$ cat config.mk
export PLATFORM = asap7
export DESIGN_NAME = cdb_arbiter
export DESIGN_NICKNAME = d
export VERILOG_FILES = /design/src/rtl/cdb_arbiter_pkg.sv /design/src/rtl/cdb_arbiter_rr_pick.sv /design/src/rtl/cdb_arbiter.sv
export SDC_FILE = /design/constraint.sdc
export NUM_CORES = 1
export LEC_CHECK = 0
export ABC_CLOCK_PERIOD_IN_PS = 170
export BUFFER_PORTS_ARGS = -buffer_cell BUFx2_ASAP7_75t_R
export CORE_ASPECT_RATIO = 1.1
export CORE_UTILIZATION = 50
export CORNER = BC
export CTS_BUF_LIST = BUFx8_ASAP7_75t_R
export CTS_CLUSTER_DIAMETER = 5
export DETAILED_ROUTE_END_ITERATION = 10
export PLACE_DENSITY = 0.78
export SLEW_MARGIN = 25
export SYNTH_ARGS = -nofsm -noshare
export SYNTH_HDL_FRONTEND = slang
export SYNTH_SLANG_ARGS = --single-unit
$ cat constraint.sdc
# times in ps, capacitances in fF
create_clock -name clock -period 170 [get_ports clock]
set_input_delay 25.5 -clock clock [delete_from_list [all_inputs] [get_ports clock]]
set_output_delay 25.5 -clock clock [all_outputs]
set_load 2 [all_outputs]
$ cat src/rtl/cdb_arbiter_pkg.sv
// Shared CDB arbitration types and constants: port-owner record, requester slots,
// default CDB port count.
package cdb_arbiter_pkg;

    localparam int CDB_NUM_PORTS = 2;
    localparam int CDB_IDX_MAX_W = 8;

    // Fixed requester slots on the CDB
    localparam int REQ_ALU0 = 0;
    localparam int REQ_ALU1 = 1;
    localparam int REQ_MUL  = 2;
    localparam int REQ_LSU  = 3;

    typedef struct packed {
        logic                     valid;
        logic [CDB_IDX_MAX_W-1:0] idx;
    } cdb_port_t;

endpackage

$ cat src/rtl/cdb_arbiter_rr_pick.sv
// Combinational circular first-K selector: scans req & ~mask from start and
// returns up to K picked indices in scan order.
module rr_pick #(
    parameter int N     = 4,
    parameter int K     = 2,
    parameter int IDX_W = 2
) (
    input  logic [N-1:0]            req,
    input  logic [IDX_W-1:0]        start,
    input  logic [N-1:0]            mask,
    output logic [K-1:0]            pick_vld,
    output logic [K-1:0][IDX_W-1:0] pick_idx
);

    always_comb begin
        int cnt;
        int idx;
        logic [IDX_W-1:0] ii;
        pick_vld = '0;
        pick_idx = '0;
        cnt      = 0;
        idx      = 0;
        ii       = '0;
        for (int off = 0; off < N; off++) begin
            idx = int'(start) + off;
            if (idx >= N) idx = idx - N;
            ii = IDX_W'(idx);
            if (req[ii] && !mask[ii] && cnt < K) begin
                // slot index compared against constants keeps every select static
                for (int k = 0; k < K; k++) begin
                    if (k == cnt) begin
                        pick_vld[k] = 1'b1;
                        pick_idx[k] = ii;
                    end
                end
                cnt = cnt + 1;
            end
        end
    end

endmodule

$ cat src/rtl/cdb_arbiter.sv
// CDB arbiter: same-cycle grant, registered port-ownership map for the broadcast cycle.
// Define CDB_ARB_STARVE_EN to build starvation counters with promoted-first priority.
module cdb_arbiter
    import cdb_arbiter_pkg::*;
#(
    parameter int NUM_REQ      = 4,
    parameter int NUM_PORTS    = CDB_NUM_PORTS,
    parameter int STARVE_LIMIT = 7,
    parameter int IDX_W        = $clog2(NUM_REQ)
) (
    input  logic                            clock,
    input  logic                            reset,
    input  logic [NUM_REQ-1:0]              req,
    output logic [NUM_REQ-1:0]              grant,
    output logic [NUM_PORTS-1:0]            port_valid,
    output logic [NUM_PORTS-1:0][IDX_W-1:0] port_owner,
    output logic [IDX_W-1:0]                rr_ptr_o
);

    logic [IDX_W-1:0]                rr_ptr;
    logic [NUM_REQ-1:0]              promo;
    logic [NUM_PORTS-1:0]            pr_vld, rr_vld;
    logic [NUM_PORTS-1:0][IDX_W-1:0] pr_idx, rr_idx;
    cdb_port_t [NUM_PORTS-1:0]       port_nxt;
    logic                            rr_any;
    logic [IDX_W-1:0]                rr_last;
    logic                            unused_port_bits;

`ifdef CDB_ARB_STARVE_EN
    localparam int CNT_W = $clog2(STARVE_LIMIT + 1);
    logic [NUM_REQ-1:0][CNT_W-1:0] starve_cnt;

    always_comb begin
        promo = '0;
        for (int i = 0; i < NUM_REQ; i++)
            promo[i] = req[i] && (starve_cnt[i] >= CNT_W'(STARVE_LIMIT));
    end

    always_ff @(posedge clock) begin
        if (reset) begin
            starve_cnt <= '0;
        end else begin
            for (int i = 0; i < NUM_REQ; i++) begin
                if (!req[i] || grant[i])
                    starve_cnt[i] <= '0;
                else if (starve_cnt[i] < CNT_W'(STARVE_LIMIT))
                    starve_cnt[i] <= starve_cnt[i] + CNT_W'(1);
            end
        end
    end
`else
    localparam int UNUSED_STARVE_LIMIT = STARVE_LIMIT;
    assign promo = '0;
`endif

    rr_pick #(.N(NUM_REQ), .K(NUM_PORTS), .IDX_W(IDX_W)) u_promo_pick (
        .req      (promo),
        .start    ('0),
        .mask     ('0),
        .pick_vld (pr_vld),
        .pick_idx (pr_idx)
    );

    // promoted requesters are taken out of the circular pass entirely
    rr_pick #(.N(NUM_REQ), .K(NUM_PORTS), .IDX_W(IDX_W)) u_rr_pick (
        .req      (req),
        .start    (rr_ptr),
        .mask     (promo),
        .pick_vld (rr_vld),
        .pick_idx (rr_idx)
    );

    always_comb begin
        int slot;
        port_nxt = '0;
        grant    = '0;
        rr_any   = 1'b0;
        rr_last  = '0;
        slot     = 0;
        for (int q = 0; q < NUM_PORTS; q++) begin
            if (pr_vld[q]) begin
                for (int p = 0; p < NUM_PORTS; p++) begin
                    if (p == slot) begin
                        port_nxt[p].valid = 1'b1;
                        port_nxt[p].idx   = CDB_IDX_MAX_W'(pr_idx[q]);
                    end
                end
                slot = slot + 1;
            end
        end
        for (int q = 0; q < NUM_PORTS; q++) begin
            if (rr_vld[q]) begin
                for (int p = 0; p < NUM_PORTS; p++) begin
                    if (p == slot) begin
                        port_nxt[p].valid = 1'b1;
                        port_nxt[p].idx   = CDB_IDX_MAX_W'(rr_idx[q]);
                        rr_any            = 1'b1;
                        rr_last           = rr_idx[q];
                    end
                end
                slot = slot + 1;
            end
        end
        for (int p = 0; p < NUM_PORTS; p++)
            if (port_nxt[p].valid) grant[port_nxt[p].idx[IDX_W-1:0]] = 1'b1;
        if (reset) grant = '0;
    end

    assign unused_port_bits = ^port_nxt;

    always_ff @(posedge clock) begin
        if (reset) begin
            port_valid <= '0;
            port_owner <= '0;
            rr_ptr     <= '0;
        end else begin
            for (int p = 0; p < NUM_PORTS; p++) begin
                port_valid[p] <= port_nxt[p].valid;
                port_owner[p] <= port_nxt[p].idx[IDX_W-1:0];
            end
            if (rr_any)
                rr_ptr <= (rr_last == IDX_W'(NUM_REQ - 1)) ? '0 : rr_last + IDX_W'(1);
        end
    end

    assign rr_ptr_o = rr_ptr;

endmodule

$ cat asap7_excerpts/config.mk
# Some lines of asap7/config.mk
# A value set with ?= is a default, which the design's own settings replace.
export DONT_USE_CELLS          = *x1p*_ASAP7* *xp*_ASAP7*
export DONT_USE_CELLS          += SDF* ICG*
export IO_PLACER_H             ?= M4
export IO_PLACER_V             ?= M5
export MIN_ROUTING_LAYER       ?= M2
export MIN_CLK_ROUTING_LAYER   ?= M4
export MAX_ROUTING_LAYER       ?= M7
$ cat asap7_excerpts/tech.lef
# Some lines of asap7/lef/asap7_tech_1x_201209.lef
LAYER M1
  TYPE ROUTING ;
  DIRECTION VERTICAL ;
  PITCH 0.036 ;
  WIDTH 0.018 ;
END M1
LAYER M2
  TYPE ROUTING ;
  DIRECTION HORIZONTAL ;
  WIDTH 0.018 ;
  PITCH 0.045 0.036 ;
END M2
LAYER M3
  TYPE ROUTING ;
  DIRECTION VERTICAL ;
  PITCH 0.036 ;
  WIDTH 0.018 ;
END M3
LAYER M4
  TYPE ROUTING ;
  DIRECTION HORIZONTAL ;
  PITCH 0.048 ;
  WIDTH 0.024 ;
END M4
LAYER M5
  TYPE ROUTING ;
  DIRECTION VERTICAL ;
  PITCH 0.048 ;
  WIDTH 0.024 ;
END M5
LAYER M6
  TYPE ROUTING ;
  DIRECTION HORIZONTAL ;
  PITCH 0.064 ;
  WIDTH 0.032 ;
END M6
LAYER M7
  TYPE ROUTING ;
  DIRECTION VERTICAL ;
  PITCH 0.064 ;
  WIDTH 0.032 ;
  TYPE ROUTING ;
  DIRECTION VERTICAL ;
END M7
# Some lines of asap7/lef/asap7sc7p5t_28_R_1x_220121a.lef
SITE asap7sc7p5t
  CLASS CORE ;
  SIZE 0.054 BY 0.270 ;
END asap7sc7p5t
$ cat asap7_excerpts/setRC.tcl
# Some lines of asap7/setRC.tcl
# Resistance in kohm and capacitance in fF, per um of wire. Final timing uses extracted values instead.
set_layer_rc -layer M2 -resistance 4.62311E-02 -capacitance 1.84542E-01
set_layer_rc -layer M3 -resistance 3.63251E-02 -capacitance 1.53955E-01
set_layer_rc -layer M4 -resistance 2.03083E-02 -capacitance 1.89434E-01
set_layer_rc -layer M5 -resistance 1.93005E-02 -capacitance 1.71593E-01
set_layer_rc -layer M6 -resistance 1.18619E-02 -capacitance 1.76146E-01
set_layer_rc -layer M7 -resistance 1.25311E-02 -capacitance 1.47030E-01
set_wire_rc -signal -resistance 3.23151E-02 -capacitance 1.73323E-01
set_wire_rc -clock -resistance 5.13971E-02 -capacitance 1.44549E-01
$ cat asap7_excerpts/cells.lib
/* Parts of the Liberty data used for synthesis and timing (excerpt, values as in the source). It
   holds, for a selection of cell families, the type with the most total area after synthesis of run
   1. Some cells of the worst setup path after layout of run 1 are included. Some of that path's
   arcs have their delay table, with only the index points near the path's slews and loads. Where
   several tables fit an arc's edges, the slowest sets its delay; tables that set no delay on this
   path are left out. Units and nominal conditions, the same in each file, are given once.
   Everything else is left out. */
/* asap7/lib/NLDM/asap7sc7p5t_AO_RVT_FF_nldm_211120.lib.gz */
library (asap7sc7p5t_AO_RVT_FF_nldm_211120) {
  delay_model : table_lookup;
  capacitive_load_unit (1,ff);
  leakage_power_unit : "1pW";
  time_unit : "1ps";
  voltage_unit : "1V";
  input_threshold_pct_fall : 50;
  input_threshold_pct_rise : 50;
  nom_temperature : 0;
  nom_voltage : 0.77;
  output_threshold_pct_fall : 50;
  output_threshold_pct_rise : 50;
  slew_lower_threshold_pct_fall : 10;
  slew_lower_threshold_pct_rise : 10;
  slew_upper_threshold_pct_fall : 90;
  slew_upper_threshold_pct_rise : 90;
  operating_conditions (PVT_0P77V_0C) {
    process : 1;
    temperature : 0;
    voltage : 0.77;
  }
  lu_table_template (delay_template_7x7_x1) {
    variable_1 : input_net_transition;
    variable_2 : total_output_net_capacitance;
  }
  cell (AO21x1_ASAP7_75t_R) {
    area : 0.08748;
    leakage_power () {
      value : 82.0151;
    }
    pin (Y) {
      direction : output;
      function : "(A1 * A2) + (B)";
    }
    pin (A1) {
      direction : input;
      capacitance : 0.620008;
      rise_capacitance : 0.620008;
      fall_capacitance : 0.611597;
    }
    pin (A2) {
      direction : input;
      capacitance : 0.634173;
      rise_capacitance : 0.634173;
      fall_capacitance : 0.634001;
    }
    pin (B) {
      direction : input;
      capacitance : 0.634463;
      rise_capacitance : 0.626818;
      fall_capacitance : 0.634463;
    }
  }
  cell (AO221x1_ASAP7_75t_R) {
    area : 0.1458;
    pin (Y) {
      direction : output;
      function : "(A1 * A2) + (B1 * B2) + (C)";
      timing () {
        related_pin : "A1";
        timing_sense : positive_unate;
        timing_type : combinational;
        when : "(A2 * B1 * !B2 * !C)";
        cell_fall (delay_template_7x7_x1) {
          index_1 ("5, 10");
          index_2 ("0.72, 1.44");
          values ( \
            "20.4788, 23.0244", \
            "21.4212, 23.9677" \
          );
        }
      }
    }
    pin (A1) {
      direction : input;
      capacitance : 0.524398;
      rise_capacitance : 0.51688;
      fall_capacitance : 0.524398;
    }
    pin (A2) {
      direction : input;
      capacitance : 0.490212;
      rise_capacitance : 0.487368;
      fall_capacitance : 0.490212;
    }
    pin (B1) {
      direction : input;
      capacitance : 0.570435;
      rise_capacitance : 0.570421;
      fall_capacitance : 0.570435;
    }
    pin (B2) {
      direction : input;
      capacitance : 0.537586;
      rise_capacitance : 0.537586;
      fall_capacitance : 0.532511;
    }
    pin (C) {
      direction : input;
      capacitance : 0.534412;
      rise_capacitance : 0.526688;
      fall_capacitance : 0.534412;
    }
  }
}
/* asap7/lib/NLDM/asap7sc7p5t_INVBUF_RVT_FF_nldm_220122.lib.gz */
library (asap7sc7p5t_INVBUF_RVT_FF_nldm_211120) {
  lu_table_template (delay_template_7x7_x1) {
    variable_1 : input_net_transition;
    variable_2 : total_output_net_capacitance;
  }
  cell (BUFx3_ASAP7_75t_R) {
    area : 0.08748;
    pin (Y) {
      direction : output;
      function : "A";
      timing () {
        related_pin : "A";
        timing_sense : positive_unate;
        timing_type : combinational;
        cell_fall (delay_template_7x7_x1) {
          index_1 ("5, 10, 20");
          index_2 ("1.44, 2.88");
          values ( \
            "12.1753, 13.7857", \
            "13.7892, 15.4008", \
            "16.8735, 18.4813" \
          );
        }
      }
    }
    pin (A) {
      direction : input;
      capacitance : 0.693513;
      rise_capacitance : 0.693366;
      fall_capacitance : 0.693513;
    }
  }
  cell (INVx1_ASAP7_75t_R) {
    area : 0.04374;
    leakage_power () {
      value : 32.6162;
    }
    pin (Y) {
      direction : output;
      function : "!A";
    }
    pin (A) {
      direction : input;
      capacitance : 0.683716;
      rise_capacitance : 0.683678;
      fall_capacitance : 0.683716;
    }
  }
  cell (INVx4_ASAP7_75t_R) {
    area : 0.08748;
    pin (Y) {
      direction : output;
      function : "!A";
      timing () {
        related_pin : "A";
        timing_sense : negative_unate;
        timing_type : combinational;
        cell_fall (delay_template_7x7_x1) {
          index_1 ("20, 40, 80");
          index_2 ("2.88, 5.76");
          values ( \
            "7.1301, 9.94438", \
            "8.92144, 12.7233", \
            "11.0377, 16.0549" \
          );
        }
      }
    }
    pin (A) {
      direction : input;
      capacitance : 2.5933;
      rise_capacitance : 2.5933;
      fall_capacitance : 2.58961;
    }
  }
}
/* asap7/lib/NLDM/asap7sc7p5t_OA_RVT_FF_nldm_211120.lib.gz */
library (asap7sc7p5t_OA_RVT_FF_nldm_211120) {
  lu_table_template (delay_template_7x7_x1) {
    variable_1 : input_net_transition;
    variable_2 : total_output_net_capacitance;
  }
  cell (OA211x2_ASAP7_75t_R) {
    area : 0.11664;
    pin (Y) {
      direction : output;
      function : "(A1 * B * C) + (A2 * B * C)";
      timing () {
        related_pin : "B";
        timing_sense : positive_unate;
        timing_type : combinational;
        when : "(A1 * A2 * C)";
        cell_fall (delay_template_7x7_x1) {
          index_1 ("10, 20");
          index_2 ("1.44, 2.88");
          values ( \
            "27.1545, 30.0301", \
            "30.2822, 33.1619" \
          );
        }
      }
    }
    pin (A1) {
      direction : input;
      capacitance : 0.541166;
      rise_capacitance : 0.536639;
      fall_capacitance : 0.541166;
    }
    pin (A2) {
      direction : input;
      capacitance : 0.570419;
      rise_capacitance : 0.570067;
      fall_capacitance : 0.570419;
    }
    pin (B) {
      direction : input;
      capacitance : 0.437017;
      rise_capacitance : 0.437017;
      fall_capacitance : 0.430291;
    }
    pin (C) {
      direction : input;
      capacitance : 0.447261;
      rise_capacitance : 0.447261;
      fall_capacitance : 0.439142;
    }
  }
}
/* asap7/lib/NLDM/asap7sc7p5t_SIMPLE_RVT_FF_nldm_211120.lib.gz */
library (asap7sc7p5t_SIMPLE_RVT_FF_nldm_250407) {
  lu_table_template (delay_template_7x7) {
    variable_1 : input_net_transition;
    variable_2 : total_output_net_capacitance;
  }
  cell (AND2x4_ASAP7_75t_R) {
    area : 0.1458;
    pin (Y) {
      direction : output;
      function : "(A * B)";
      timing () {
        related_pin : "B";
        timing_sense : positive_unate;
        timing_type : combinational;
        cell_fall (delay_template_7x7) {
          index_1 ("10, 20, 40");
          index_2 ("2.88, 5.76");
          values ( \
            "15.0591, 17.2763", \
            "18.1853, 20.4022", \
            "22.8465, 25.1844" \
          );
        }
      }
    }
    pin (A) {
      direction : input;
      capacitance : 1.12829;
      rise_capacitance : 1.12829;
      fall_capacitance : 1.10568;
    }
    pin (B) {
      direction : input;
      capacitance : 1.0873;
      rise_capacitance : 1.08537;
      fall_capacitance : 1.0873;
    }
  }
  cell (NAND2x1_ASAP7_75t_R) {
    area : 0.08748;
    cell_leakage_power : 73.0228;
    leakage_power () {
      value : 73.0228;
    }
    pin (Y) {
      direction : output;
      function : "(!A) + (!B)";
    }
    pin (A) {
      direction : input;
      capacitance : 1.07898;
      rise_capacitance : 1.07898;
      fall_capacitance : 1.04531;
    }
    pin (B) {
      direction : input;
      capacitance : 1.08055;
      rise_capacitance : 1.07894;
      fall_capacitance : 1.08055;
    }
  }
}
/* asap7/lib/NLDM/asap7sc7p5t_SEQ_RVT_FF_nldm_220123.lib */
library (asap7sc7p5t_SEQ_RVT_FF_nldm_220123) {
  lu_table_template (delay_template_7x7) {
    variable_1 : input_net_transition;
    variable_2 : total_output_net_capacitance;
  }
  cell (DFFHQNx1_ASAP7_75t_R) {
    area : 0.2916;
    leakage_power () {
      value : 150.698;
    }
    pin (QN) {
      direction : output;
      function : "IQN";
    }
    pin (CLK) {
      direction : input;
      capacitance : 0.52201;
      rise_capacitance : 0.517449;
      fall_capacitance : 0.52201;
    }
    pin (D) {
      direction : input;
      capacitance : 0.62135;
      rise_capacitance : 0.62135;
      fall_capacitance : 0.619256;
    }
    ff (IQN,IQNN) {
      clocked_on : "CLK";
      next_state : "!D";
    }
  }
  cell (DFFHQNx2_ASAP7_75t_R) {
    area : 0.30618;
    pin (QN) {
      direction : output;
      function : "IQN";
      timing () {
        related_pin : "CLK";
        timing_sense : non_unate;
        timing_type : rising_edge;
        cell_rise (delay_template_7x7) {
          index_1 ("5, 10, 20");
          index_2 ("2.88, 5.76, 11.52");
          values ( \
            "43.2268, 49.3688, 59.2733", \
            "44.7913, 50.9558, 60.8703", \
            "47.3786, 53.5183, 63.422" \
          );
        }
      }
    }
    pin (CLK) {
      direction : input;
      capacitance : 0.521959;
      rise_capacitance : 0.517415;
      fall_capacitance : 0.521959;
    }
    pin (D) {
      direction : input;
      capacitance : 0.621553;
      rise_capacitance : 0.621553;
      fall_capacitance : 0.619432;
    }
    ff (IQN,IQNN) {
      clocked_on : "CLK";
      next_state : "!D";
    }
  }
}
; ---- Word-level counts from Yosys, hierarchy flattened
; Index checks and enable logic that the tools add are counted.
[classes]
n_reduce_logical = 17
bitwise_logic = 1
n_eq_ne = 5
order_cmp = 15
mux = 64
add_sub_neg = 10
[ops]
columns = op, n
row1 = logical NOT 32 bit, 4
row2 = == test 2 x 32 -> 1 bit (first input constant), 3
row3 = < comparator 32 x 3 -> 1 bit (second input constant), 2
row4 = two-way mux 32 bit, 2
row5 = two-way mux 2 bit, 19
row6 = adder 32 x 2 -> 32 bit (second input constant), 1
row7 = two-way mux 9 bit, 3
row8 = two-way mux 4 bit, 6
row9 = two-way mux 1 bit, 23
row10 = < comparator 2 x 3 -> 1 bit (second input constant), 6
row11 = two-way mux 18 bit, 1
row12 = binary-select mux 1 bit (select 2 bit), 8
row13 = >= comparator 3 bit (second input constant), 3
row14 = logical AND 1 bit, 9
row15 = subtractor 2 x 1 -> 2 bit (second input constant), 4
row16 = adder 2 x 2 -> 3 bit (second input constant), 2
row17 = demux 1 bit (select 2 bit), 2
row18 = >= comparator 2 x 1 -> 1 bit (second input constant), 2
row19 = logical NOT 1 bit, 4
row20 = bitwise OR 4 bit, 1
row21 = adder 2 x 1 -> 3 bit (second input constant), 1
row22 = >= comparator 2 x 3 -> 1 bit (second input constant), 1
row23 = adder 1 x 1 -> 2 bit (second input constant), 1
row24 = adder 2 x 1 -> 2 bit (second input constant), 1
row25 = 3 further kinds, 3
[totals]
out_inout_bits = 12
regBits = 8
wordCells = 116

; ---- Depth between registers and ports, before layout
; Gate-level depths: netlist of run 1.
[depth]
depth_word = 28
mapped_depth = 7
depth_no_buf = 6

; ---- By module
; Synthesis of run 1 repeated with hierarchy kept, for this count alone.
[hier_totals]
cells_unflattened = 185
area_unflattened_um2 = 20.660
[by_module_without_submodules]
columns = mod, n_inst, area_each_um2, cells_each
row1 = rr_pick, 2, 5.438, 49
row2 = cdb_arbiter, 1, 9.783, 87

; ---- Least setup slack after synthesis of run 1
; Ideal clock, no wire load.
[synth_timing]
path_kind = register to output
start = register rr_ptr[1] (netlist: rr_ptr_o[1])
end = output grant[0]
setup_slack_ps = -29.5
path_stages_with_launch = 7
t_arrival_ps = 174.0
path_buffers = 1
required_ps = 144.5
path_cell_list = DFFHQNx1 -> BUFx3 -> NAND2x1 -> NAND2x1 -> AO221x1 -> OA211x2 -> AO32x1
[synth_between]
elab_chain_len = 28
elab_cells_between_ends = 97
classes_between = add/sub: 9 / order compare: 11 / eq/ne: 4 / mux: 55 / bitwise: 1 / reduce/logical: 17
[synth_lines]
columns = item, line_no
row1 = "start, declared", cdb_arbiter.sv:20  ; logic [IDX_W-1:0] rr_ptr;
row2 = "start signal, assigned", cdb_arbiter.sv:122  ; rr_ptr <= (rr_last == IDX_W'(NUM_REQ - 1)) ? '0 : rr_last + IDX_W'(1);
row3 = >= comparator 2 x 3 -> 1 bit / subtractor 2 x 1 -> 2 bit (equally long branches), cdb_arbiter_rr_pick.sv:26  ; if (idx >= N) idx = idx - N;
row4 = two-way mux 2 bit, cdb_arbiter_rr_pick.sv:26
row5 = binary-select mux 1 bit (select 2 bit), cdb_arbiter_rr_pick.sv:28  ; if (req[ii] && !mask[ii] && cnt < K) begin
row6 = two-way mux 1 bit (implied by the code), cdb_arbiter_rr_pick.sv:28
row7 = logical NOT 1 bit, cdb_arbiter_rr_pick.sv:28
row8 = logical AND 1 bit, cdb_arbiter_rr_pick.sv:28
row9 = two-way mux 1 bit, cdb_arbiter_rr_pick.sv:28
row10 = < comparator 1 x 2 -> 1 bit, cdb_arbiter_rr_pick.sv:28
row11 = [... 12 more ...], -
row12 = < comparator 2 x 3 -> 1 bit (implied by the code) / >= comparator 2 x 1 -> 1 bit (equally long branches), cdb_arbiter.sv:105  ; if (port_nxt[p].valid) grant[port_nxt[p].idx[IDX_W-1:0]] = 1'b1;
row13 = logical AND 1 bit (implied by the code), cdb_arbiter.sv:105
row14 = two-way mux 1 bit (implied by the code), cdb_arbiter.sv:105
row15 = demux 1 bit (select 2 bit), cdb_arbiter.sv:105
row16 = two-way mux 4 bit, cdb_arbiter.sv:105
row17 = bitwise OR 4 bit (no source line), -
row18 = two-way mux 4 bit *, cdb_arbiter.sv:105
row19 = two-way mux 4 bit *, cdb_arbiter.sv:106  ; if (reset) grant = '0;
row20 = "end, declared", cdb_arbiter.sv:14  ; output logic [NUM_REQ-1:0] grant,
; Every way passes the cells marked *; elsewhere a longest branch is shown, timed or not. The select of a mux whose other input is x is not followed.

; ---- Worst setup path after layout of run 1
; Same ends and word-level chain as after synthesis.

; ---- The excerpt's cells in the synthesized netlist of run 1
[synth_cell_usage]
columns = cell_type, n, total_area_um2
row1 = DFFHQNx1, 8, 2.333
row2 = AO21x1, 14, 1.225
row3 = INVx1, 13, 0.569
row4 = NAND2x1, 5, 0.437
row5 = OA211x2, 3, 0.350
row6 = AO221x1, 2, 0.292
row7 = BUFx3, 2, 0.175
row8 = AND2x4, 1, 0.146
row9 = INVx4, 1, 0.087
row10 = other types (17), 42, 4.534
row11 = total, 91, 10.148

; ---- Cell delays on the worst setup path of the routed design of run 1
; Loads are pin plus wire capacitance. Wire resistance can move a delay away from a plain table lookup.
[layout_launch]
path_kind = register to output
launch_clk_at_ps = 31.6
[layout_path_arcs]
columns = cell_type, arc, edge_in_out, wire_delay_in_ps, input_slew_ps, fanout, load_cap_fF, cell_delay_ps
row1 = DFFHQNx2, CLK to QN, rise to rise, 0.0, 8.0, 6, 6.73, 51.7
row2 = INVx4, A to Y, rise to fall, 0.8, 32.7, 7, 5.24, 10.8
row3 = AND2x4, B to Y, fall to fall, 0.3, 14.6, 2, 1.74, 15.6
row4 = AO21x1, B to Y, fall to fall, 0.2, 6.0, 1, 0.64, 15.0
row5 = AO221x1, A1 to Y, fall to fall, 0.0, 6.7, 2, 1.40, 23.2
row6 = OA211x2, B to Y, fall to fall, 0.1, 12.2, 1, 0.78, 26.5
row7 = AO32x1, B1 to Y, fall to fall, 0.1, 9.4, 1, 0.85, 22.0
row8 = BUFx3, A to Y, fall to fall, 0.1, 9.2, 1, 2.18, 14.3
[layout_path_end]
t_arrival_ps = 212.4
required_ps = 144.5
setup_slack_ps = -67.9

==> results of run 1 <==
[cell families (layout without fill, tap and decap cells)]
family	after synthesis	after routing
buf+inv	22	61
fa+ha+maj	2	2
compound gates	38	38
simple gates	21	21
flops	8	8
[per-layer routing]
metal	vias to the layer above	track usage	share of wire
M1	405	-	-
M3	34	0.173	0.55
M2	502	0.136	0.35
M6	0	0	0
M7	-	0	0
M5	0	0.0392	0.043
M4	9	0.0117	0.056
[through the flow]
stage	setup WS [ps]	TNS (ps)
finish	-67.9	-275
global route	-73.6	-300
CTS	-67.0	-269
detailed placement	-40.2	-176
global placement	-39.2	-168
floorplan	-24.0	-68.6
[critical path, stage by stage (launching register included)]
cell and delay [ps]:
DFFHQNx2 52, INVx4 11, AND2x4 16, AO21x1 15
AO221x1 23, OA211x2 27, AO32x1 22, BUFx3 14
[sequential cells by signal (all words and copies together), names as in the netlist]
signal / cells
port_owner: 4
port_valid: 2
rr_ptr_o: 2
[worst max path at each step]
stage                    end  slack [ps]
detailed placement  grant[0]         -40
CTS                 grant[0]         -67
global placement    grant[0]         -39
finish              grant[0]         -68
floorplan           grant[0]         -24
global route        grant[0]         -74
[layout make-up]
class,count,area [µm²]
clock inverters,1,0.0437
repair buffers,42,3.47
flip-flops and latches,8,2.35
multi-input cells,61,6.62
fillers,114,4.87
clock buffers,3,0.525
well taps,34,0.991
inverters,15,0.714
[Yosys cell counts (all sizes together)]
library cell / number / share of area
AND2: 4 / 0.040
AND3: 3 / 0.026
AND4: 1 / 0.010
AO21: 15 / 0.13
AO22: 6 / 0.078
AO221: 2 / 0.029
AO222: 2 / 0.034
AO32: 4 / 0.046
AOI21: 4 / 0.046
BUF: 7 / 0.060
DFFHQN: 8 / 0.23
INV: 15 / 0.070
MAJ: 2 / 0.026
NAND2: 5 / 0.043
NOR2: 4 / 0.040
OA21: 2 / 0.020
OA211: 3 / 0.034
OR3: 3 / 0.026
OR4: 1 / 0.010
[power groups by stage]
stage	Sequential, µW	Clock [µW]	Combinational [µW]
finish	85.3	110	138
global route	85.7	114	144
CTS	85.3	110	138
detailed placement	87.5	0	132
global placement	87.3	0	131
floorplan	85.8	0	89.6
[what timing repair did]
item,in CTS,in global routing
setup buffers,1,0
endpoints found under the setup margin,6,6
pin swaps,5,3
hold buffers,0,0
gates resized for setup,6,0
==> results by group, run 1 <==
Synthesis
  – Ys Warns: 1
  – Cells after Synth: 91
  – Synth Register Bits: 8
  – Post-Syn Nets: 97
  – Simple-gate share of the synthesized area: 0.195
  – Largest family of logic cells by synthesized area: compound AO/OA/AOI/OAI gates
  – Synthesized area: 10.1 µm²
  – Distinct cells, synth: 26
  – Post-synthesis sequential area ratio: 0.230
  – Adder-Cell Fraction of Synth Area: 0.0259
  – XOR/XNOR Fraction of Synth Area: 0
  – Compound-cell area share of the yosys netlist: 0.418
  – Mean post-synth cell area: 0.112 µm²

Power and ir drop
  – Seq pwr share: 0.256
  – Cell Pwr Density: 22,600 mW/mm²
  – Comb power frac: 0.415
  – Peak VDD IR: 0.0105 V
  – Sw Ratio: 0.293
  – Leakage power: 0.00885 µW
  – Power, Total: 333 µW
  – NetSw: 97.7 µW
  – Power share of the clock group: 0.329
  – Cell-internal power: 235 µW

Floorplanning
  – DIE HEIGHT: 6.73 µm
  – Core area: 19.6 µm²
  – Die X: 6.30 µm
  – Die Area: 42.3 µm²
  – Initial Util: 0.518
  – Rows: 17
  – IO Pins: 18

Layout
  – Synthesis-to-finish area growth: 45.0%
  – Nets: 137
  – Commonest non-fill, non-tap cell in the layout: BUFx3
  – Fin cells: 164
  – Fraction of layout cells with a size suffix above 1: 0.508
  – Most frequent cells in the layout: BUFx3 (28), INVx1 (14), AO21x1 (14), BUFx2 (14), DFFHQNx1 (7)
  – Post-layout instance area: 14.7 µm²
  – Final core occ: 0.751
  – Antenna diodes: 0

Setup path
  – Crit path DAT: 212 ps
  – Critical R2R Capture: rr_ptr_o[1]$_SDFFE_PP0P_
  – R2R depth: 8
  – Critical register-to-register path startpoint: rr_ptr_o[1]$_SDFFE_PP0P_
  – FF-to-FF setup slack: -9 ps
  – CP Class: flip-flop to primary output
  – CP Launch Point: rr_ptr_o[1]$_SDFFE_PP0P_
  – Critical Path RT: 145 ps
  – CP Launch Type: flip-flop
  – Crit Path Max Fanout: 7
  – Worst setup EP type: primary output

STA
  – Slew margin rel.: 0.898
  – Final setup margin: -67.9 ps
  – Final worst path period share: 1.40
  – Setup Skew: 0.831 ps
  – Final hold slack: 11.2 ps
  – Min Clock Period, post-route: 238 ps
  – Final Hold Fails: 0
  – Max-slew violations: 0
  – Final setup violation count: 5
  – RSZ-0062 raised after global routing: true
  – Max Freq: 4200 MHz
  – Worst Tran Pin Value: 32.7 ps

Clocking
  – CTS Buf Count: 3
  – Clock root buffer: BUFx8
  – CTS tree: built
  – Clock tree sinks: 8
  – Htree depth: 1
  – Clk Latency, worst-skew pair: 32 ps
  – Reg clk slew, reported paths: 8 ps
  – Max Root-Sink Buffers: 2

Min path
  – Worst hold path startpoint: reset
  – Worst hold stages: 2
  – Hold Path End: rr_ptr_o[1]$_SDFFE_PP0P_
  – Hold Path Class: input port to flip-flop

Global route
  – Largest net degree at the start of global routing: 11
  – Global Route Usage Sum: 0.0745
  – Vias in the first global route: 964
  – First-pass GRT wire length: 406 µm
  – Overflow after GRT: 0

Placed design
  – Area after DPL: 13.9 µm²
  – Detail Placement HPWL: 189 µm
  – Global placement routability congestion: 0.491
  – Inst Count DP: 159
  – PortBufs: 17

Route
  – DR WL M3: 129 µm
  – Vias per inst: 5.79
  – M2 WL: 81 µm
  – First-pass DRT Iterations: 3
  – Post-route DRC violation count: 0
  – DR WL/cell: 1.42 µm
  – ANT nets after route: 0
  – M4 wire length: 13 µm
  – Via count: 950
  – Initial DRC Count: 23
  – Drt total wl: 233 µm

Outcome
  – Status: finished, violations left
  – Failing checks: negative setup slack

Flow run
  – Max_cap viols: 0
Note: power is estimated with default switching activity, not from simulation.
==> run 2, diff against run 1 <==
--- a/config.mk
+++ b/config.mk
@@ -6,7 +6,7 @@
 export NUM_CORES = 1
 export LEC_CHECK = 0
 export ABC_CLOCK_PERIOD_IN_PS = 170
-export BUFFER_PORTS_ARGS = -buffer_cell BUFx2_ASAP7_75t_R
+export BUFFER_PORTS_ARGS = -buffer_cell BUFx3_ASAP7_75t_R
 export CORE_ASPECT_RATIO = 1.1
 export CORE_UTILIZATION = 50
 export CORNER = BC
==> run 2 against run 1 <==
The flow still finishes with violations (negative setup slack). Maximum frequency shrank 1.5%. Critical endpoint unchanged. Via count grew 8.8%. Sequential power rose by 2%. Final cell count increased by 3.0%. Highest routed layer unchanged. Critical path depth is the same. Combinational power increased by 9%. Clock power is essentially flat. Largest cell class unchanged. Largest power group unchanged. Setup slack lost 3.7 ps. Register-to-register slack lost 6 ps.
==> results by group, run 2 (synthesis results as in run 1) <==
Floorplanning
  – DIE HEIGHT: 6.73 µm (unchanged)
  – Die X: 6.30 µm (unchanged)
  – Rows: 17 (unchanged)
  – Core area: 19.6 µm² (unchanged)
  – IO Pins: 18 (unchanged)
  – Initial Util: 0.518 (unchanged)
  – Die Area: 42.3 µm² (unchanged)

Route
  – Vias per inst: 6.12 (+5.6%)
  – ANT nets after route: 0 (unchanged)
  – Via count: 1,034 (+8.8%)
  – DR WL/cell: 1.46 µm (+2.5%)
  – First-pass DRT Iterations: 2 (-1)
  – Drt total wl: 246 µm (+5.6%)
  – Post-route DRC violation count: 0 (unchanged)
  – Initial DRC Count: 6 (-74%)

Power and ir drop
  – Leakage power: 0.00974 µW (+10%)
  – Peak VDD IR: 0.00691 V (-34%)
  – Cell Pwr Density: 22,300 mW/mm² (-1.5%)

Layout
  – Fraction of layout cells with a size suffix above 1: 0.533 (+0.0256)
  – Most frequent cells in the layout: BUFx3 (46), INVx1 (14), AO21x1 (14)
  – Commonest non-fill, non-tap cell in the layout: BUFx3
  – Antenna diodes: 0 (unchanged)
  – Synthesis-to-finish area growth: 53.0%
  – Filler Cell Count: 108 (-5.3%)
  – Post-layout instance area: 15.5 µm² (+5.6%)
  – Largest register FFs: 4 (unchanged)
  – Top reg by flops: port_owner
  – Nets: 142 (+3.6%)

Clocking
  – Clock root buffer: BUFx8
  – Clock tree sinks: 8 (unchanged)
  – Max Root-Sink Buffers: 2 (unchanged)
  – Reg clk slew, reported paths: 8 ps (about the same)
  – Htree depth: 1 (unchanged)
  – CTS Buf Count: 3 (unchanged)
  – Clk Latency, worst-skew pair: 32 ps (about the same)
  – CTS tree: built

STA
  – Final hold slack: 6.50 ps (-4.70 ps)
  – Slew margin rel.: 0.881 (-0.0172)
  – Final setup violation count: 7 (+2)
  – Worst Tran Pin Value: 38.2 ps (+5.50 ps)
  – RSZ-0062 raised after global routing: true
  – Max Freq: 4140 MHz (-1.5%)
  – Min Clock Period, post-route: 242 ps (+3.72 ps)
  – Setup Skew: 0.778 ps (-0.0532 ps)
  – Max-slew violations: 0 (unchanged)
  – Final worst path period share: 1.42 (+0.0219)
  – Final Hold Fails: 0 (unchanged)
  – Final setup margin: -71.6 ps (-3.72 ps)

Placed design
  – PortBufs: 17 (unchanged)
  – Global placement routability congestion: 0.492 (about the same)
  – Detail Placement HPWL: 185 µm (-2.4%)
  – Area after DPL: 14.3 µm² (+2.8%)

Global route
  – Largest net degree at the start of global routing: 10 (-1)
  – Overflow after GRT: 0 (unchanged)
  – Vias in the first global route: 981 (+1.8%)
  – First-pass GRT wire length: 399 µm (-1.7%)
  – Global Route Usage Sum: 0.0728 (-0.00173)

Setup path
  – Crit path DAT: 216 ps (+4 ps)
  – FF-to-FF setup slack: -15 ps (-6 ps)
  – Crit Path Max Fanout: 7 (unchanged)
  – Worst setup EP type: primary output
  – Critical Path RT: 145 ps (about the same)
  – CP Launch Type: flip-flop
  – CP Class: flip-flop to primary output

Flow run
  – Max_cap viols: 0 (unchanged)

Min path
  – Hold Path Class: input port to flip-flop

Outcome
  – Failing checks: negative setup slack
  – Status: finished, violations left
==> run 2: cell count changes in the layout (fill, tap and decap cells not counted) <==
cell	before	now
BUFx2	14	0
BUFx6f	0	1
NAND2x1	4	3
AND2x4	1	2
NAND2x2	1	2
AND2x2	3	2
BUFx3	28	46
==> run 2: path summary, 6_finish.rpt <==
kind / depth (start not counted) / from / to
setup reg to reg: 7 / rr_ptr_o[1]$_SDFFE_PP0P_ / port_owner[2]$_SDFF_PP0_
hold / removal: 2 / reset / rr_ptr_o[1]$_SDFFE_PP0P_
setup / recovery: 7 / rr_ptr_o[1]$_SDFFE_PP0P_ / grant[0]
hold reg to reg: 3 / rr_ptr_o[1]$_SDFFE_PP0P_ / rr_ptr_o[1]$_SDFFE_PP0P_
==> run 2: stage by stage <==
stage	utilization	power (µW)	cells	setup WS, ps	TNS [ps]
floorplan	-	175	91	-24.0	-68.6
global placement	0.730	224	160	-40.5	-194
detailed placement	0.730	225	160	-41.0	-202
CTS	0.780	341	168	-69.6	-283
global route	0.793	355	169	-76.0	-334
finish	0.793	346	169	-71.6	-308
==> run 2: final cells by class <==
cell class              instances  area, µm²  area share
clock buffers                   3      0.525      0.0338
clock inverters                 1     0.0437     0.00282
inverters                      15      0.714      0.0460
multi-input cells              61       6.74       0.434
flip-flops and latches          8       2.35       0.151
well taps                      34      0.991      0.0638
repair buffers                 47       4.17       0.269
==> run 2: power breakdown <==
group	total [µW]	internal (µW)	switching (µW)
Clock	109	80.8	28.5
Combinational	150	84.3	66.1
Sequential	86.6	80.6	5.99
Total	346	246	101
==> run 2: per-layer routing <==
| layer | up-vias | GRT usage | wire [µm] |
|---|---|---|---|
| M5 | 0 | 0.0328 | 7 |
| M1 | 415 | - | - |
| M4 | 9 | 0.0126 | 20 |
| M6 | 0 | 0 | 0 |
| M3 | 70 | 0.172 | 131 |
| M2 | 540 | 0.134 | 87 |
| M7 | - | 0 | 0 |
==> run 2: repair_timing <==
action | in CTS | in global routing
hold buffers | 0 | 0
pin swaps | 4 | 3
gates resized for setup | 1 | 3
setup buffers | 4 | 1
setup endpoints to repair | 9 | 8
==> run 2: critical path: stages, from the launching register on <==
cell,delay (ps)
DFFHQNx2,54
INVx4,11
AND2x4,16
AO21x1,15
AO221x1,23
OA211x2,26
AO32x1,22
BUFx3,14
==> run 3, diff against run 2 <==
--- a/config.mk
+++ b/config.mk
@@ -8,6 +8,7 @@
 export ABC_CLOCK_PERIOD_IN_PS = 170
 export BUFFER_PORTS_ARGS = -buffer_cell BUFx3_ASAP7_75t_R
 export CORE_ASPECT_RATIO = 1.1
+export CORE_MARGIN = 2
 export CORE_UTILIZATION = 50
 export CORNER = BC
 export CTS_BUF_LIST = BUFx8_ASAP7_75t_R
==> run 3 against run 2 <==
Via count is 1.7% lower. Clock power hardly changed. First-iteration DRC count grew to 3.3 times the previous value. Worst hold slack worse by 0.67 ps. Final area is 4.1% lower. Core utilization is 2.5 points higher. Non-clock buffer count is 6 lower. Critical endpoint unchanged. Final cell count is 4.7% lower. Die area is 71% higher. The flow still finishes with violations (negative setup slack). Wire length is 7.3% higher. Setup slack better by 3.7 ps. Clock-buffer cell count stayed put.
==> results by group, run 3 (synthesis results as in run 1) <==
Global route
  – Global Route Usage Sum: 0.0463 (-0.0265)
  – Largest net degree at the start of global routing: 10 (unchanged)
  – Overflow after GRT: 0 (unchanged)
  – Vias in the first global route: 941 (-4.1%)
  – First-pass GRT wire length: 424 µm (+6.3%)

Setup path
  – Crit path DAT: 212 ps (-4 ps)
  – Worst setup EP type: primary output
  – FF-to-FF setup slack: -3 ps (+12 ps)
  – Critical Path RT: 145 ps (about the same)
  – Crit Path Max Fanout: 6 (-1)
  – Critical R2R Capture: rr_ptr_o[0]$_SDFFE_PP0P_
  – Critical path's slowest cell: DFFHQNx2
  – CP Launch Type: flip-flop
  – Max stage delay on crit path: 52 ps (-2 ps)
  – Crit-path cells: INVx4 -> AND2x4 -> AO21x1 -> AO221x1 -> OA211x2 -> AO32x1 -> BUFx3
  – R2R depth: 7 (unchanged)
  – CP Class: flip-flop to primary output
  – Critical register-to-register path startpoint: rr_ptr_o[1]$_SDFFE_PP0P_

STA
  – Setup TNS: -269 ps (+38.9 ps)
  – Final setup margin: -67.9 ps (+3.72 ps)
  – Min Clock Period, post-route: 238 ps (-3.72 ps)
  – Final setup violation count: 5 (-2)
  – Max-slew violations: 0 (unchanged)
  – Max Freq: 4200 MHz (+1.6%)
  – Final worst path period share: 1.40 (-0.0219)
  – Worst Tran Pin Value: 33.2 ps (-4.99 ps)
  – RSZ-0062 raised after global routing: true
  – Setup Skew: 1.27 ps (+0.487 ps)
  – Final Hold Fails: 0 (unchanged)
  – Slew margin rel.: 0.896 (+0.0156)

Route
  – DR WL/cell: 1.64 µm (+13%)
  – Via count: 1,016 (-1.7%)
  – Post-route DRC violation count: 0 (unchanged)
  – ANT nets after route: 0 (unchanged)
  – First-pass DRT Iterations: 4 (+2)
  – Drt total wl: 264 µm (+7.3%)
  – Initial DRC Count: 20 (+14)
  – M4 wire length: 32 µm (+60%)
  – Vias per inst: 6.31 (+3.1%)
  – M2 WL: 86 µm (-1.1%)
  – DR WL M3: 139 µm (+6.1%)

Power and ir drop
  – Power, Total: 340 µW (-1.7%)
  – Peak VDD IR: 0.00859 V (+24%)
  – Leakage power: 0.00919 µW (-5.6%)
  – Cell Pwr Density: 22,900 mW/mm² (+2.6%)

Min path
  – Worst hold stages: 2 (unchanged)
  – Hold Path End: rr_ptr_o[1]$_SDFFE_PP0P_
  – Worst hold path startpoint: reset
  – Hold Path Class: input port to flip-flop

Floorplanning
  – DIE HEIGHT: 8.73 µm (+30%)
  – Core area: 18.2 µm² (-7.1%)
  – Die Area: 72.4 µm² (+71%)
  – Rows: 16 (-1)
  – Initial Util: 0.558 (+0.0394)
  – Die X: 8.30 µm (+32%)
  – IO Pins: 18 (unchanged)

Layout
  – Post-layout instance area: 14.9 µm² (-4.1%)
  – Synthesis-to-finish area growth: 46.7%
  – Nets: 136 (-4.2%)
  – Final core occ: 0.818 (+0.0251)
  – Most frequent cells in the layout: BUFx3 (38), INVx1 (14), AO21x1 (14)
  – Antenna diodes: 0 (unchanged)
  – Largest register FFs: 4 (unchanged)
  – Commonest non-fill, non-tap cell in the layout: BUFx3
  – Fraction of layout cells with a size suffix above 1: 0.496 (-0.0372)
  – Filler Cell Count: 100 (-7.4%)
  – Top reg by flops: port_owner

Clocking
  – Reg clk slew, reported paths: 8 ps (about the same)
  – Clk Latency, worst-skew pair: 32 ps (about the same)
  – Clock tree sinks: 8 (unchanged)
  – CTS tree: built
  – Max Root-Sink Buffers: 2 (unchanged)
  – Htree depth: 1 (unchanged)
  – CTS Buf Count: 3 (unchanged)
  – Clock root buffer: BUFx8

Placed design
  – Global placement routability congestion: 0.543 (+10%)
  – PortBufs: 17 (unchanged)
  – Area after DPL: 14.2 µm² (-0.82%)
  – Detail Placement HPWL: 213 µm (+15%)

Outcome
  – Failing checks: negative setup slack
  – Status: finished, violations left

Flow run
  – Max_cap viols: 0 (unchanged)
[run 3: cell types whose count changed in the layout (fill, tap and decap cells not counted), sizes merged]
cell,previous run,this run
BUF,50,44
[run 3: timing repair]
action / CTS / global route
cloned: 0 / 0
hold buffers: 0 / 0
pin swaps: 2 / 3
gates resized for setup: 1 / 0
hold endpoints to repair: 0 / 0
setup buffers: 2 / 0
setup endpoints to repair: 5 / 7
[run 3: final cells by class]
type / count / area [µm²] / share of cell area
multi-input cells: 61 / 6.56 / 0.441
inverters: 15 / 0.714 / 0.0480
clock buffers: 3 / 0.525 / 0.0353
flip-flops and latches: 8 / 2.35 / 0.158
well taps: 32 / 0.933 / 0.0627
clock inverters: 1 / 0.0437 / 0.00294
repair buffers: 41 / 3.76 / 0.253
[run 3: stage by stage]
step                      hold slack [ps]  worst slack (ps)  cells
after floorplan                      21.5             -24.0     91
after global placement               39.0             -33.6    156
after detailed placement             39.0             -35.6    156
after CTS                            5.28             -67.4    161
after global routing                 5.92             -72.2    161
final                                5.84             -67.9    161
[run 3: worst max path at each step]
stage                to  depth (start not counted)                      from  slack [ps]
6_report       grant[0]                          7  rr_ptr_o[1]$_SDFFE_PP0P_         -68
5_1_grt        grant[0]                          7  rr_ptr_o[1]$_SDFFE_PP0P_         -72
4_1_cts        grant[0]                          7  rr_ptr_o[1]$_SDFFE_PP0P_         -67
3_5_place_dp   grant[0]                          7  rr_ptr_o[1]$_SDFFE_PP0P_         -36
3_3_place_gp   grant[0]                          7  rr_ptr_o[1]$_SDFFE_PP0P_         -34
2_1_floorplan  grant[0]                          6  rr_ptr_o[1]$_SDFFE_PP0P_         -24
[run 3: per-layer routing]
metal  share of wire  global-route usage
M5             0.023              0.0181
M3              0.53               0.101
M2              0.33              0.0830
M6                 0                   0
M4              0.12              0.0211
M7                 0                   0
[run 3: where the power goes]
group          switching (µW)  leakage (µW)  total [µW]  internal (µW)
Clock                    29.9      0.000473         111           80.8
Sequential               4.95       0.00131        85.5           80.6
Combinational            64.9       0.00741         144           79.4
Total                    99.7       0.00919         340            241
[run 3: worst max-delay path, delay by kind of cell (launching register included)]
kind / cells / cell delay (ps)
and+or+nand+nor: 1 / 15
buffers and inverters: 2 / 25
AOI/OAI and AO/OA: 4 / 87
DFF: 1 / 52
